===== src/rtl/sdram_port_arbiter_if.sv =====
// Requester-side and SDRAM-controller-side bundles for the SDRAM port arbiter.
// Requesters hold rd or wr until they are acknowledged. A write is acknowledged by wr_ready.
// A read is acknowledged by the rd_valid pulse.

interface sdram_port_arbiter_if #(
    parameter int ADDR_W = 29,
    parameter int DATA_W = 32
);
    logic              rd;
    logic              wr;
    logic [ADDR_W-1:0] addr;
    logic [DATA_W-1:0] wr_data;
    logic              wr_ready;
    logic              rd_valid;
    logic [DATA_W-1:0] rd_data;

    // The requester engine drives the request fields.
    modport master (
        output rd, wr, addr, wr_data,
        input  wr_ready, rd_valid, rd_data
    );

    // The arbiter answers the requester.
    modport slave (
        input  rd, wr, addr, wr_data,
        output wr_ready, rd_valid, rd_data
    );
endinterface

interface sdram_mem_if #(
    parameter int ADDR_W = 29,
    parameter int DATA_W = 32
);
    logic              cmd_valid;
    logic              cmd_ready;
    logic              cmd_we;
    logic [ADDR_W-1:0] addr;
    logic [DATA_W-1:0] wdata;
    logic              rd_valid;
    logic [DATA_W-1:0] rd_data;

    // The arbiter issues commands.
    modport master (
        output cmd_valid, cmd_we, addr, wdata,
        input  cmd_ready, rd_valid, rd_data
    );

    // The SDRAM controller accepts commands and returns read data in order.
    modport slave (
        input  cmd_valid, cmd_we, addr, wdata,
        output cmd_ready, rd_valid, rd_data
    );
endinterface


===== src/rtl/sdram_port_arbiter.sv =====
// Shares one SDRAM controller port between the GBA cartridge engine and the USB engine.
// GBA has fixed priority. USB is forced through after USB_STARVE_MAX consecutive GBA grants.
// Commands leave from a single registered slot.
// Read data is routed back to its requester through a small owner FIFO, which keeps issue order.

module sdram_port_arbiter #(
    parameter int ADDR_W         = 29,
    parameter int DATA_W         = 32,
    parameter int USB_STARVE_MAX = 64
) (
    input  logic                clk,
    input  logic                rst,
    sdram_port_arbiter_if.slave gba,
    sdram_port_arbiter_if.slave usb,
    sdram_mem_if.master         mem,
    output logic                err_orphan_rd
);
    localparam int CNT_W = $clog2(USB_STARVE_MAX + 1);

    logic              gba_elig;
    logic              usb_elig;
    logic              load_en;
    logic              grant_gba;
    logic              grant_usb;
    logic              starve_hit;
    logic              push;
    logic              pop;

    logic [CNT_W-1:0]  starve_cnt;
    logic              pend_gba;
    logic              pend_usb;

    logic              slot_vld;
    logic              slot_we;
    logic              slot_owner;          // 1 = USB, 0 = GBA
    logic [ADDR_W-1:0] slot_addr;
    logic [DATA_W-1:0] slot_wdata;

    logic [1:0]        fifo_q;              // owner bits; entry 0 is the oldest
    logic [1:0]        fifo_cnt;

    logic              gba_rd_vld_p1;
    logic              usb_rd_vld_p1;
    logic [DATA_W-1:0] gba_rd_data_p1;
    logic [DATA_W-1:0] usb_rd_data_p1;

    // Eligibility, grant selection, write acks and owner-FIFO push/pop strobes.
    always_comb begin
        gba_elig     = (gba.rd | gba.wr) & ~pend_gba;
        usb_elig     = (usb.rd | usb.wr) & ~pend_usb;
        starve_hit   = (starve_cnt == CNT_W'(USB_STARVE_MAX));
        load_en      = ~slot_vld | mem.cmd_ready;
        grant_usb    = load_en & usb_elig & (~gba_elig | starve_hit);
        grant_gba    = load_en & gba_elig & ~grant_usb;
        gba.wr_ready = grant_gba & gba.wr;
        usb.wr_ready = grant_usb & usb.wr;
        push         = slot_vld & mem.cmd_ready & ~slot_we;
        pop          = mem.rd_valid & (fifo_cnt != 2'd0);
    end

    // Count consecutive GBA wins while USB waits. The count saturates at the forcing threshold.
    always_ff @(posedge clk) begin
        if (rst) begin
            starve_cnt <= '0;
        end else if (!usb_elig || grant_usb) begin
            starve_cnt <= '0;
        end else if (grant_gba && !starve_hit) begin
            starve_cnt <= starve_cnt + CNT_W'(1);
        end
    end

    // Command slot: load the winner whenever the slot is empty or just accepted.
    // Otherwise hold the command stable.
    always_ff @(posedge clk) begin
        if (rst) begin
            slot_vld   <= 1'b0;
            slot_we    <= 1'b0;
            slot_owner <= 1'b0;
            slot_addr  <= '0;
            slot_wdata <= '0;
        end else if (load_en) begin
            slot_vld <= grant_gba | grant_usb;
            if (grant_usb) begin
                slot_we    <= usb.wr;
                slot_owner <= 1'b1;
                slot_addr  <= usb.addr;
                slot_wdata <= usb.wr_data;
            end else if (grant_gba) begin
                slot_we    <= gba.wr;
                slot_owner <= 1'b0;
                slot_addr  <= gba.addr;
                slot_wdata <= gba.wr_data;
            end
        end
    end

    assign mem.cmd_valid = slot_vld;
    assign mem.cmd_we    = slot_we;
    assign mem.addr      = slot_addr;
    assign mem.wdata     = slot_wdata;

    // Pending-read flags block re-arbitration until the data pulse has been delivered.
    always_ff @(posedge clk) begin
        if (rst) begin
            pend_gba <= 1'b0;
            pend_usb <= 1'b0;
        end else begin
            pend_gba <= (pend_gba & ~gba_rd_vld_p1) | (grant_gba & ~gba.wr);
            pend_usb <= (pend_usb & ~usb_rd_vld_p1) | (grant_usb & ~usb.wr);
        end
    end

    // Owner FIFO (depth 2): push when a read command is accepted, pop on each return.
    always_ff @(posedge clk) begin
        if (rst) begin
            fifo_q   <= 2'b00;
            fifo_cnt <= 2'd0;
        end else begin
            case ({push, pop})
                2'b10: begin
                    fifo_q[fifo_cnt[0]] <= slot_owner;
                    fifo_cnt            <= fifo_cnt + 2'd1;
                end
                2'b01: begin
                    fifo_q[0] <= fifo_q[1];
                    fifo_cnt  <= fifo_cnt - 2'd1;
                end
                2'b11: begin
                    if (fifo_cnt == 2'd1) begin
                        fifo_q[0] <= slot_owner;
                    end else begin
                        fifo_q[0] <= fifo_q[1];
                        fifo_q[1] <= slot_owner;
                    end
                end
                default: ;
            endcase
        end
    end

    // Return stage: register the data to the owner and pulse its valid one cycle later.
    // A return with nothing outstanding is dropped and flagged.
    always_ff @(posedge clk) begin
        if (rst) begin
            gba_rd_vld_p1  <= 1'b0;
            usb_rd_vld_p1  <= 1'b0;
            gba_rd_data_p1 <= '0;
            usb_rd_data_p1 <= '0;
            err_orphan_rd  <= 1'b0;
        end else begin
            gba_rd_vld_p1 <= pop & ~fifo_q[0];
            usb_rd_vld_p1 <= pop & fifo_q[0];
            if (pop && !fifo_q[0]) begin
                gba_rd_data_p1 <= mem.rd_data;
            end
            if (pop && fifo_q[0]) begin
                usb_rd_data_p1 <= mem.rd_data;
            end
            if (mem.rd_valid && fifo_cnt == 2'd0) begin
                err_orphan_rd <= 1'b1;
            end
        end
    end

    assign gba.rd_valid = gba_rd_vld_p1;
    assign gba.rd_data  = gba_rd_data_p1;
    assign usb.rd_valid = usb_rd_vld_p1;
    assign usb.rd_data  = usb_rd_data_p1;

endmodule


===== src/flat_wrapper.sv =====
// flat-port wrapper written by rule: the top's interface ports become plain ports
module sdram_port_arbiter_flat 
#(
    parameter int ADDR_W         = 29,
    parameter int DATA_W         = 32,
    parameter int USB_STARVE_MAX = 64
)
  (clk, rst, err_orphan_rd, gba_rd, gba_wr, gba_addr, gba_wr_data, gba_wr_ready, gba_rd_valid, gba_rd_data, usb_rd, usb_wr, usb_addr, usb_wr_data, usb_wr_ready, usb_rd_valid, usb_rd_data, mem_cmd_valid, mem_cmd_we, mem_addr, mem_wdata, mem_cmd_ready, mem_rd_valid, mem_rd_data);
  sdram_port_arbiter_if #(.ADDR_W(ADDR_W), .DATA_W(DATA_W)) gba_i ();
  sdram_port_arbiter_if #(.ADDR_W(ADDR_W), .DATA_W(DATA_W)) usb_i ();
  sdram_mem_if #(.ADDR_W(ADDR_W), .DATA_W(DATA_W)) mem_i ();
  input  logic clk;
  input  logic rst;
  output logic err_orphan_rd;
  input wire logic [$bits(gba_i.rd)-1:0] gba_rd;
  input wire logic [$bits(gba_i.wr)-1:0] gba_wr;
  input wire logic [$bits(gba_i.addr)-1:0] gba_addr;
  input wire logic [$bits(gba_i.wr_data)-1:0] gba_wr_data;
  output wire logic [$bits(gba_i.wr_ready)-1:0] gba_wr_ready;
  output wire logic [$bits(gba_i.rd_valid)-1:0] gba_rd_valid;
  output wire logic [$bits(gba_i.rd_data)-1:0] gba_rd_data;
  input wire logic [$bits(usb_i.rd)-1:0] usb_rd;
  input wire logic [$bits(usb_i.wr)-1:0] usb_wr;
  input wire logic [$bits(usb_i.addr)-1:0] usb_addr;
  input wire logic [$bits(usb_i.wr_data)-1:0] usb_wr_data;
  output wire logic [$bits(usb_i.wr_ready)-1:0] usb_wr_ready;
  output wire logic [$bits(usb_i.rd_valid)-1:0] usb_rd_valid;
  output wire logic [$bits(usb_i.rd_data)-1:0] usb_rd_data;
  output wire logic [$bits(mem_i.cmd_valid)-1:0] mem_cmd_valid;
  output wire logic [$bits(mem_i.cmd_we)-1:0] mem_cmd_we;
  output wire logic [$bits(mem_i.addr)-1:0] mem_addr;
  output wire logic [$bits(mem_i.wdata)-1:0] mem_wdata;
  input wire logic [$bits(mem_i.cmd_ready)-1:0] mem_cmd_ready;
  input wire logic [$bits(mem_i.rd_valid)-1:0] mem_rd_valid;
  input wire logic [$bits(mem_i.rd_data)-1:0] mem_rd_data;
  assign gba_i.rd = gba_rd;
  assign gba_i.wr = gba_wr;
  assign gba_i.addr = gba_addr;
  assign gba_i.wr_data = gba_wr_data;
  assign gba_wr_ready = gba_i.wr_ready;
  assign gba_rd_valid = gba_i.rd_valid;
  assign gba_rd_data = gba_i.rd_data;
  assign usb_i.rd = usb_rd;
  assign usb_i.wr = usb_wr;
  assign usb_i.addr = usb_addr;
  assign usb_i.wr_data = usb_wr_data;
  assign usb_wr_ready = usb_i.wr_ready;
  assign usb_rd_valid = usb_i.rd_valid;
  assign usb_rd_data = usb_i.rd_data;
  assign mem_cmd_valid = mem_i.cmd_valid;
  assign mem_cmd_we = mem_i.cmd_we;
  assign mem_addr = mem_i.addr;
  assign mem_wdata = mem_i.wdata;
  assign mem_i.cmd_ready = mem_cmd_ready;
  assign mem_i.rd_valid = mem_rd_valid;
  assign mem_i.rd_data = mem_rd_data;
  sdram_port_arbiter #(.ADDR_W(ADDR_W), .DATA_W(DATA_W), .USB_STARVE_MAX(USB_STARVE_MAX)) u_core (.clk(clk), .rst(rst), .gba(gba_i), .usb(usb_i), .mem(mem_i), .err_orphan_rd(err_orphan_rd));
endmodule

===== config.mk =====
export PLATFORM = asap7
export DESIGN_NAME = sdram_port_arbiter_flat
export DESIGN_NICKNAME = d
export VERILOG_FILES = /design/src/rtl/sdram_port_arbiter_if.sv /design/src/rtl/sdram_port_arbiter.sv /design/src/flat_wrapper.sv
export SDC_FILE = /design/constraint.sdc
export NUM_CORES = 1
export LEC_CHECK = 0
export ABC_AREA = 1
export ABC_CLOCK_PERIOD_IN_PS = 270
export BUFFER_PORTS_ARGS = -buffer_cell BUFx2_ASAP7_75t_R
export CAP_MARGIN = 25
export CORE_ASPECT_RATIO = 0.8
export CORE_UTILIZATION = 53
export CORNER = TC
export DETAILED_ROUTE_END_ITERATION = 12
export HOLD_SLACK_MARGIN = 8.0
export PLACE_DENSITY_LB_ADDON = 0.3
export SLEW_MARGIN = 20
export SYNTH_ARGS = -nofsm -noshare
export SYNTH_HDL_FRONTEND = slang
export SYNTH_SLANG_ARGS = --single-unit

===== constraint.sdc =====
# times in ps, capacitances in fF
create_clock -name clk -period 270 [get_ports clk]
set_input_delay 54 -clock clk [delete_from_list [all_inputs] [get_ports clk]]
set_output_delay 54 -clock clk [all_outputs]
set_load 5 [all_outputs]

Word-level counts from Yosys, hierarchy flattened. Cells that the tools add are included.

Output and inout port bits: 132. Logic and storage cells: 96. Bits in registers: 144.

$lt $le $gt $ge: 2. Equality and inequality tests: 6. Reductions and logical operators: 18. Add/sub/neg operators: 3. Bitwise logic cells: 35. Mux-type cells: 16.

Operators with widths (count): 32-bit 2-to-1 mux (2); 29-bit 2-to-1 mux (2); 1-bit AND (17); 1-bit NOT (11); 2-bit nonzero test (4); 7-bit by 1-bit adder with 7-bit output (second input constant) (1); 7-bit == test (second input constant) (1); 1-bit 2-to-1 mux (7); 1-bit bitwise OR (7); 1-bit logical AND (5); 2-bit by 1-bit == test with 1-bit output (second input constant) (2); 2-bit == test (second input constant) (2); 2-bit case mux with 2 select lines (1); 2-bit AND reduction (2); 1-bit zero test (3); 1-bit case mux with 3 select lines (1); 3-bit nonzero test (1); 2-bit by 1-bit adder with 2-bit output (second input constant) (1); 2-bit bitwise mux (1); 2-bit zero test (1); 1-bit by 2-bit < comparator with 1-bit output (second input constant) (1); 2-bit != test (second input constant) (1); 1-bit case mux with 2 select lines (1); 2-bit OR reduction (1); other kinds (4) (4).

Longest topological paths before layout. Gate-level depths: netlist (run 1).

Word-level depth: 9. Depth in mapped cells: 9. Mapped depth without buffers: 7.

Worst setup path before layout (run 1). No wires, ideal clock.

Path kind: register -> output. From: register u_core.starve_cnt[3]. To: output gba_wr_ready. Arrival: 200.5 ps. Slack: 15.5 ps. Cell stages (with the launch flop): 6. Required time: 216.0 ps. Path through: DFFHQNx1 AND2x2 NAND2x1 OAI21x1 AOI21x1 AND3x1.

Longest elaborated chain between the ends: 6.

Ends and longest elaborated chain: from (decl) (line sdram_port_arbiter.sv:29) `logic [CNT_W-1:0] starve_cnt;`; from (signal assigned) (line sdram_port_arbiter.sv:68) `starve_cnt <= starve_cnt + CNT_W'(1);`; 7-bit == test (line sdram_port_arbiter.sv:51) `starve_hit = (starve_cnt == CNT_W'(USB_STARVE_MAX));`; 1-bit bitwise OR (line sdram_port_arbiter.sv:53) `grant_usb = load_en & usb_elig & (~gba_elig | starve_hit);`; 1-bit AND (line sdram_port_arbiter.sv:53); 1-bit NOT (line sdram_port_arbiter.sv:54) `grant_gba = load_en & gba_elig & ~grant_usb;`; 1-bit AND (line sdram_port_arbiter.sv:54); 1-bit AND (line sdram_port_arbiter.sv:55) `gba.wr_ready = grant_gba & gba.wr;`; to (decl) (line flat_wrapper.sv:19) `output wire logic [$bits(gba_i.wr_ready)-1:0] gba_wr_ready;`.

No other way between the ends.

Worst setup path after layout (run 1).
From: register u_core.starve_cnt[5]. To: output gba_wr_ready.

Same word-level chain as after synthesis.

==> flow_metrics.py, run 1 <==
metrics = {
    "status": {
        "status": "complete, but fails checks",
        "failed_checks": "setup timing",
    },
    "layout": {
        "nets": 1620,
        "drive_gt1_share_pct": 45.3,
        "fin_area_um2": 162,
        "diodes": 0,
        "syn_to_final_growth_pct": 35.5,
        "fillCellCount": 1049,
    },
    "floorplanning": {
        "die_height_um": 15.4,
        "io_pins": 294,
        "die_area_um2": 290,
        "core_area_um2": 221,
        "fp-row-count": 49,
        "start_util_pct": 53.9,
        "die_x_um": 18.8,
    },
    "synth": {
        "yosys.cell_count.top_type": "INVx1",
        "synthArstFlopShare_pct": 0,
        "yosys_warnings": 1,
        "yosysSeqAreaShare_pct": 35.2,
        "synth_cells": 1026,
        "synth.avg_cell_area_um2": 0.116,
        "ys_top_cells_by_count": "INVx1 (273), DFFHQNx1 (144), AOI21x1 (143), OA21x2 (133), NOR2x1 (79)",
        "synth_top_area_share_pct": 35.2,
        "syn_nets": 1188,
        "ys_types": 23,
        "yosys.area.top_type": "DFFHQNx1",
        "synth_ff_type": "DFFHQNx1",
        "synth_area_um2": 119,
        "ys_ff_latch": 144,
        "synthTopCellsByArea": "DFFHQNx1 (35%), AOI21x1 (14%), OA21x2 (11%)",
    },
    "run": {
        "drv_cap": 0,
    },
    "power": {
        "clock_power_share_pct": 30.6,
        "switching_share_pct": 36.5,
        "fin_total_pwr_mw": 2.05,
        "power.density_mw_per_mm2": 12600,
        "comb_power_share_pct": 32.9,
        "internal_power_mw": 1.30,
        "seqPwrFrac_pct": 36.4,
        "p_switching_mw": 0.746,
        "total_leakage_power_nw": 146,
        "vdd_drop_max_v": 0.00623,
    },
    "timing": {
        "relSlewSlack_pct": 71.3,
        "min_period_over_period_pct": 118,
        "setup_ws_ps": -48.5,
        "fin_setup_tns_ps": -95.0,
        "finalHoldViolCount": 0,
        "whs_ps": 10.8,
        "worstMarginPinSlew_ps": 91.8,
        "rsz0062_at_grt": "true",
        "min_period_ps": 319,
        "fin_skew_ps": 5.84,
        "max_freq_ghz": 3.14,
        "drv_slew": 0,
        "setup_viol": 2,
    },
    "clock_tree": {
        "cts.clk_slew.worst_paths_ps": 19,
        "insertion_delay_ps": 85,
        "cts_tree": "built",
        "cts_buffers": 17,
        "htree_levels": 4,
        "clockBufferDepth": 2,
        "clock-root-buffer": "BUFx4",
        "cts_num_sinks": 144,
    },
    "route": {
        "dr.pass1.iters": 2,
        "vias": 10100,
        "routed_via_density": 6.42,
        "m2Wirelength_um": 1050,
        "drc_errors": 0,
        "drtAntennaViolNets": 0,
        "wl_m3_um": 1300,
        "wl_m4_um": 369,
        "wl_per_cell_um": 1.84,
        "dr.first_iter.drc_count": 122,
        "routed_wl_um": 2890,
    },
    "critical_path": {
        "cp_slowest_cell": "DFFHQNx1",
        "cp-end-kind": "output pin",
        "crit_chain": "NAND3x1, OAI21x1, AOI21x1, AND3x1, BUFx3",
        "worstPathRequired_ps": 216,
        "crit_type": "reg2out",
        "crit_fanout": 3,
        "crit_path_max_incr_delay_ps": 66,
        "start_kind": "register",
        "critPathArrivalTime_ps": 265,
        "crit-reg2reg-launch": "u_core.mem.cmd_valid",
        "startpoint": "u_core.starve_cnt[5]",
    },
    "placement": {
        "post_dp_cell_area_um2": 143,
        "dp_hpwl_um": 2010,
        "portBuffers": 293,
        "pre_cts_ws_ps": 0.659,
        "place_congestion": 0.558,
    },
    "global_routing": {
        "grt_pass1_vias": 9378,
        "grt_start_max_net_pins": 72,
        "grt_pass1_wl_um": 4420,
        "track_usage_pct": 11.7,
        "overflow": 0,
    },
    "hold_path": {
        "hp-start": "usb_addr[13]",
        "min_path_type": "in2reg",
    },
}
-- logic make-up (layout without fill, tap and decap cells) --
logic type | after synthesis | count (layout) | share of synthesized area [%]
simple gates | 179 | 179 | 17.3
buf+inv | 346 | 791 | 15.8
xor+xnor | 4 | 4 | 0.537
compound gates | 353 | 353 | 31.3
flops | 144 | 144 | 35.2
-- worst max-delay path, delay by kind of cell (launching register included) --
kind                   cells  cell delay (ps)
DFF                        1               66
and+or+nand+nor            2               57
buffers and inverters      1               24
AOI/OAI and AO/OA          2               33
-- path summary, 6_finish.rpt --
| path | to | slack (ps) | depth (start not counted) |
|---|---|---|---|
| hold reg to reg | u_core.fifo_q[1] | 65 | 3 |
| setup / recovery | gba_wr_ready | -49 | 5 |
| setup reg to reg | u_core.mem.wdata[9] | 5 | 8 |
| hold / removal | u_core.mem.addr[13] | 11 | 5 |
-- registers in the layout, summed over array words and instances (netlist names), 2 cells and up --
signal and count:
u_core.fifo_cnt 2, u_core.fifo_q 2, u_core.gba.rd_data 32, u_core.mem.addr 29, u_core.mem.wdata 32, u_core.starve_cnt 7, u_core.usb.rd_data 32
-- routing by layer --
metal	track usage [%]	vias up	share of wire (%)
M7	0	-	0
M6	0	0	0
M5	4.42	0	5.7
M4	4.28	182	13
M3	22.0	715	45
M2	26.6	5145	36
M1	-	4036	-
-- area by class of cell --
class | count | area [µm²] | area share [%]
repair buffers | 483 | 39.2 | 24.2
clock inverters | 15 | 3.48 | 2.15
well taps | 98 | 2.86 | 1.77
clock buffers | 17 | 3.37 | 2.08
multi-input cells | 536 | 58.7 | 36.3
flip-flops and latches | 144 | 42.0 | 26.0
inverters | 276 | 12.2 | 7.54
-- placed cells by master, fill, tap and decap left out, drive strengths merged --
cell type	netlist	final
AND3	6	6
NOR3	63	63
XOR2	4	4
AO31	1	1
DFFHQN	144	144
NAND3	4	4
OA21	133	133
OR2	1	1
BUF	70	500
AOI21	143	143
NAND2	21	21
AO21	69	69
OAI21	7	7
CKINVDC	0	8
OR3	2	2
AND2	3	3
NOR2	79	79
INV	276	283
-- per-stage QoR --
stage               util, %  cells
floorplan                 -   1026
global placement       64.4   1387
detailed placement     64.4   1387
CTS                    71.3   1530
global route           73.1   1569
finish                 73.1   1569
-- repair_timing --
action	in CTS	in global routing
setup buffers	19	7
pin swaps	3	6
cloned	0	3
endpoints found under the hold margin	122	48
hold buffers	92	30
endpoints found under the setup margin	2	57
resized for setup	4	14
-- power groups by stage --
| stage | logic, mW | registers, mW | clock network [mW] |
|---|---|---|---|
| floorplan | 0.475 | 0.764 | 0 |
| global placement | 0.612 | 0.768 | 0 |
| detailed placement | 0.615 | 0.769 | 0 |
| CTS | 0.649 | 0.746 | 0.632 |
| global route | 0.701 | 0.747 | 0.652 |
| finish | 0.674 | 0.745 | 0.626 |
(Power assumes the default switching activity.)
==> inputs of run 2 (changes only) <==
--- a/config.mk
+++ b/config.mk
@@ -9,7 +9,7 @@
 export ABC_CLOCK_PERIOD_IN_PS = 270
 export BUFFER_PORTS_ARGS = -buffer_cell BUFx2_ASAP7_75t_R
 export CAP_MARGIN = 25
-export CORE_ASPECT_RATIO = 0.8
+export CORE_ASPECT_RATIO = 0.6
 export CORE_UTILIZATION = 53
 export CORNER = TC
 export DETAILED_ROUTE_END_ITERATION = 12
==> run 2 against run 1 <==
  * The flow still finishes with violations (setup timing)
  * Utilization rose by 0.19 points
  * Critical path depth rose by 1
  * Highest routed layer unchanged
  * Non-clock buffer count rose by 9
  * Register-to-register slack got worse by 2 ps
  * Via count rose by 1.5%
  * Maximum frequency fell by 0.36%
  * Power rose by 2.0%
  * Largest cell class unchanged
==> flow_metrics.py, run 2 (synthesized netlist as in run 1, its figures left out) <==
metrics = {
    "status": {
        "status": "complete, but fails checks",
        "failed_checks": "setup timing",
    },
    "placement": {
        "portBuffers": 293,
        "place_congestion": 0.578,
        "place_inst": 1381,
        "dp_hpwl_um": 2110,
        "pre_cts_ws_ps": 10.6,
    },
    "floorplanning": {
        "die_area_um2": 291,
        "io_pins": 294,
        "start_util_pct": 54.5,
        "fp-row-count": 42,
        "die_x_um": 21.4,
        "core_area_um2": 219,
        "die_height_um": 13.6,
    },
    "clock_tree": {
        "clockBufferDepth": 2,
        "cts.clk_slew.worst_paths_ps": 15,
        "insertion_delay_ps": 84,
        "cts_num_sinks": 144,
        "cts_buffers": 17,
        "htree_levels": 4,
        "clock-root-buffer": "BUFx4",
        "cts_tree": "built",
    },
    "route": {
        "wl_per_cell_um": 1.93,
        "vias": 10200,
        "wl_m4_um": 390,
        "routed_via_density": 6.54,
        "routed_wl_um": 3020,
        "routed.top_layer": "M5",
        "drtAntennaViolNets": 0,
        "m2Wirelength_um": 1140,
        "dr.first_iter.drc_count": 150,
        "drc_errors": 0,
        "dr.pass1.iters": 4,
        "wl_m3_um": 1310,
    },
    "layout": {
        "instances_no_fill": 1563,
        "layout_commonest_cell": "BUFx2",
        "fillCellCount": 1099,
        "diodes": 0,
        "drive_gt1_share_pct": 45.7,
        "nets": 1629,
        "layout_common_cells": "BUFx2 (414), INVx1 (270), DFFHQNx1 (144)",
        "final_util_pct": 73.2,
        "syn_to_final_growth_pct": 34.5,
    },
    "global_routing": {
        "grt_start_max_net_pins": 68,
        "track_usage_pct": 12.2,
        "overflow": 0,
        "grt_pass1_vias": 9653,
        "grt_pass1_wl_um": 4600,
    },
    "critical_path": {
        "crit-reg2reg-launch": "u_core.starve_cnt[2]",
        "cp_slowest_cell": "DFFHQNx1",
        "r2r_end": "u_core.mem.wdata[25]",
        "cp-end-kind": "output pin",
        "crit_chain": "AND2x2, NAND2x1, OAI21x1, AOI21x1, AND3x1, BUFx3",
        "ff2ff_path_depth": 11,
        "crit_fanout": 2,
        "worstPathRequired_ps": 216,
        "rrSetupSlack_ps": 3,
        "critPathArrivalTime_ps": 266,
        "crit_type": "reg2out",
        "start_kind": "register",
        "crit_path_max_incr_delay_ps": 55,
    },
    "power": {
        "vdd_drop_max_v": 0.00585,
        "p_switching_mw": 0.699,
        "internal_power_mw": 1.39,
        "seqPwrFrac_pct": 35.9,
        "comb_power_share_pct": 32.5,
        "switching_share_pct": 33.5,
        "clock_power_share_pct": 31.5,
        "power.density_mw_per_mm2": 13000,
        "total_leakage_power_nw": 146,
        "fin_total_pwr_mw": 2.09,
    },
    "timing": {
        "rsz0062_at_grt": "true",
        "setup_viol": 2,
        "setup_ws_ps": -49.7,
        "fin_setup_tns_ps": -98.9,
        "relSlewSlack_pct": 71.0,
        "worstMarginPinSlew_ps": 92.9,
        "finalHoldViolCount": 0,
        "fin_skew_ps": 5.32,
        "drv_slew": 0,
        "min_period_ps": 320,
        "min_period_over_period_pct": 118,
        "max_freq_ghz": 3.13,
    },
    "hold_path": {
        "hp-start": "gba_wr_data[12]",
        "whs_endpoint": "u_core.mem.wdata[12]",
        "hold_path_depth": 5,
        "min_path_type": "in2reg",
    },
    "run": {
        "drv_cap": 0,
    },
}
## run 2: power by group through the flow
stage / Clock [mW] / Combinational (mW) / Sequential (mW)
after floorplan: 0 / 0.475 / 0.764
final: 0.658 / 0.679 / 0.750
after CTS: 0.661 / 0.649 / 0.750
after global placement: 0 / 0.614 / 0.769
after global routing: 0.680 / 0.709 / 0.752
after detailed placement: 0 / 0.617 / 0.770
## run 2: worst max path at each step
stage	start	endpoint	slack (ps)	cells after the start
5_1_grt	u_core.starve_cnt[1]	gba_wr_ready	-61	6
4_1_cts	u_core.pend_gba	gba_wr_ready	-51	6
3_5_place_dp	gba_wr	u_core.mem.wdata[13]	11	9
3_3_place_gp	usb_wr	usb_wr_ready	11	6
2_1_floorplan	u_core.starve_cnt[3]	gba_wr_ready	16	5
6_report	u_core.starve_cnt[0]	gba_wr_ready	-50	6
## run 2: final cells by class
| type | count | area, µm² | share of cell area, % |
|---|---|---|---|
| Inverter | 276 | 12.2 | 7.62 |
| Clock buffer | 23 | 4.84 | 3.01 |
| Clock inverter | 8 | 0.773 | 0.481 |
| Tap cell | 84 | 2.45 | 1.53 |
| Multi-Input combinational cell | 536 | 58.9 | 36.7 |
| Timing Repair Buffer | 492 | 39.4 | 24.5 |
| Sequential cell | 144 | 42.0 | 26.2 |
## run 2: metrics by stage
stage,hold WS [ps],cell area [µm²]
after global routing,7.36,161
after global placement,65.8,142
final,10.6,161
after CTS,8.02,156
after floorplan,63.6,119
after detailed placement,66.0,142
## run 2: metal layers
metal	global-route usage [%]	vias to the layer above
M5	4.08	0
M2	28.4	5194
M4	5.16	206
M1	-	4051
M6	0	0
M3	22.3	775
M7	0	-
## run 2: worst max-delay path: cells and delay by family (launching register included)
| kind | cells | cell delay, ps |
|---|---|---|
| flops | 1 | 55 |
| buf+inv | 1 | 24 |
| simple gates | 3 | 68 |
| compound gates | 2 | 32 |
## run 2: timing repair
item                                    4_1_cts  5_1_grt
resized for setup                             4       20
pin swaps                                     7        8
gates cloned                                  0        4
hold buffers                                 89       33
endpoints found under the setup margin        2       48
setup buffers                                17        9
hold endpoints to repair                    115       55
==> inputs of run 3 (changes only) <==
--- a/config.mk
+++ b/config.mk
@@ -14,7 +14,7 @@
 export CORNER = TC
 export DETAILED_ROUTE_END_ITERATION = 12
 export HOLD_SLACK_MARGIN = 8.0
-export PLACE_DENSITY_LB_ADDON = 0.3
+export PLACE_DENSITY = 0.83
 export SLEW_MARGIN = 20
 export SYNTH_ARGS = -nofsm -noshare
 export SYNTH_HDL_FRONTEND = slang
==> run 3 against run 2 <==
  * The flow still finishes with violations (setup timing)
  * Utilization grew 0.90 points
  * Cell area grew 1.2%
  * Power grew 2.8%
  * Critical path type unchanged
  * Largest power group unchanged
  * Highest routed layer unchanged
==> flow_metrics.py, run 3 (synthesized netlist as in run 1, its figures left out) <==
metrics = {
    "status": {
        "status": "complete, but fails checks",
        "failed_checks": "setup timing",
    },
    "layout": {
        "layout_common_cells": "BUFx2 (414), INVx1 (270), DFFHQNx1 (144)",
        "syn_to_final_growth_pct": 36.1,
        "drive_gt1_share_pct": 45.7,
        "diodes": 0,
        "instances_no_fill": 1566,
        "nets": 1632,
        "fillCellCount": 1000,
        "layout_commonest_cell": "BUFx2",
    },
    "floorplanning": {
        "core_area_um2": 219,
        "start_util_pct": 54.5,
        "fp-row-count": 42,
        "io_pins": 294,
        "die_x_um": 21.4,
        "die_height_um": 13.6,
        "die_area_um2": 291,
    },
    "timing": {
        "min_period_over_period_pct": 119,
        "fin_setup_tns_ps": -94.0,
        "setup_ws_ps": -50.0,
        "rsz0062_at_grt": "true",
        "worstMarginPinSlew_ps": 133,
        "min_period_ps": 320,
        "setup_viol": 2,
        "max_freq_ghz": 3.12,
        "drv_slew": 0,
        "fin_skew_ps": 5.15,
        "finalHoldViolCount": 0,
        "relSlewSlack_pct": 58.4,
    },
    "critical_path": {
        "crit_type": "reg2out",
        "worstPathRequired_ps": 216,
        "crit_fanout": 2,
        "cp-end-kind": "output pin",
        "path_delay_family": "simple AND/OR/NAND/NOR gates",
        "path_buf_inv": 1,
        "crit_chain": "AND2x2, NAND2x1, OAI21x1, AOI21x1, AND3x1, BUFx3",
        "critPathArrivalTime_ps": 266,
        "start_kind": "register",
        "crit_path_max_incr_delay_ps": 56,
        "cp_slowest_cell": "DFFHQNx1",
    },
    "placement": {
        "portBuffers": 293,
        "place_congestion": 0.564,
        "dp_hpwl_um": 2110,
        "pre_cts_ws_ps": -3.58,
        "place_inst": 1377,
    },
    "route": {
        "drtAntennaViolNets": 0,
        "m2Wirelength_um": 1120,
        "routed_wl_um": 3110,
        "dr.pass1.iters": 4,
        "wl_m4_um": 365,
        "dr.first_iter.drc_count": 168,
        "vias": 10300,
        "wl_m3_um": 1420,
        "routed.top_layer": "M5",
        "drc_errors": 0,
        "wl_per_cell_um": 1.99,
        "routed_via_density": 6.56,
    },
    "power": {
        "vdd_drop_max_v": 0.00548,
        "power.density_mw_per_mm2": 13200,
        "total_leakage_power_nw": 151,
    },
    "clock_tree": {
        "clockBufferDepth": 2,
        "cts_num_sinks": 144,
        "cts_buffers": 17,
        "cts_tree": "built",
        "htree_levels": 4,
        "cts.clk_slew.worst_paths_ps": 16,
        "insertion_delay_ps": 84,
        "clock-root-buffer": "BUFx4",
    },
    "hold_path": {
        "min_path_type": "in2reg",
    },
    "global_routing": {
        "grt_start_max_net_pins": 72,
        "grt_pass1_wl_um": 4640,
        "overflow": 0,
        "grt_pass1_vias": 9583,
        "track_usage_pct": 12.3,
    },
    "run": {
        "drv_cap": 0,
    },
}
run 3: where the power goes:
group	leakage, nW	internal [mW]	switching, mW
combinational	109	0.295	0.407
clock	8.87	0.442	0.254
sequential	32.2	0.721	0.0275
total	151	1.46	0.688
run 3: path summary, 6_finish.rpt:
| kind | from | to | slack, ps | cells after the start |
|---|---|---|---|---|
| worst max-delay path | u_core.starve_cnt[0] | gba_wr_ready | -50 | 6 |
| worst min-delay path | gba_addr[11] | u_core.mem.addr[11] | 10 | 5 |
| worst max register to register | u_core.starve_cnt[2] | u_core.mem.wdata[1] | 0.4 | 10 |
| worst min register to register | u_core.mem.addr[5] | u_core.mem.addr[5] | 66 | 2 |
run 3: layout make-up:
cell class / count / area [µm²] / share of cell area [%]
Sequential cell: 144 / 42.0 / 25.8
Clock buffer: 27 / 5.67 / 3.49
Multi-Input combinational cell: 536 / 58.7 / 36.1
Inverter: 276 / 12.2 / 7.53
Timing Repair Buffer: 495 / 41.2 / 25.4
Clock inverter: 4 / 0.321 / 0.197
Tap cell: 84 / 2.45 / 1.51
run 3: per-layer routing:
layer  up-vias  GRT usage, %
M7           -             0
M6           0             0
M5           0          4.86
M4         231          5.02
M3         734          23.2
M2        5254          27.4
M1        4059             -
run 3: worst min-delay path, cell delays in order:
cell and delay, ps:
BUFx2 15, INVx1 7, AOI21x1 8, NOR2x1 12
AOI21x1 10
run 3: repair_timing:
item,CTS,global route
resized for setup,6,33
endpoints found under the hold margin,123,43
setup buffers,13,16
hold buffers,91,30
gates cloned,0,8
pin swaps,4,11
setup endpoints to repair,2,62
run 3: stage by stage:
| step | power (mW) | hold slack, ps | utilization [%] | instance area [µm²] |
|---|---|---|---|---|
| finish | 2.15 | 10.4 | 74.1 | 163 |
| global route | 2.20 | 7.98 | 74.1 | 163 |
| CTS | 2.10 | 8.06 | 71.2 | 156 |
| detailed placement | 1.38 | 66.1 | 64.7 | 142 |
| global placement | 1.38 | 65.8 | 64.7 | 142 |
| floorplan | 1.24 | 63.6 | - | 119 |
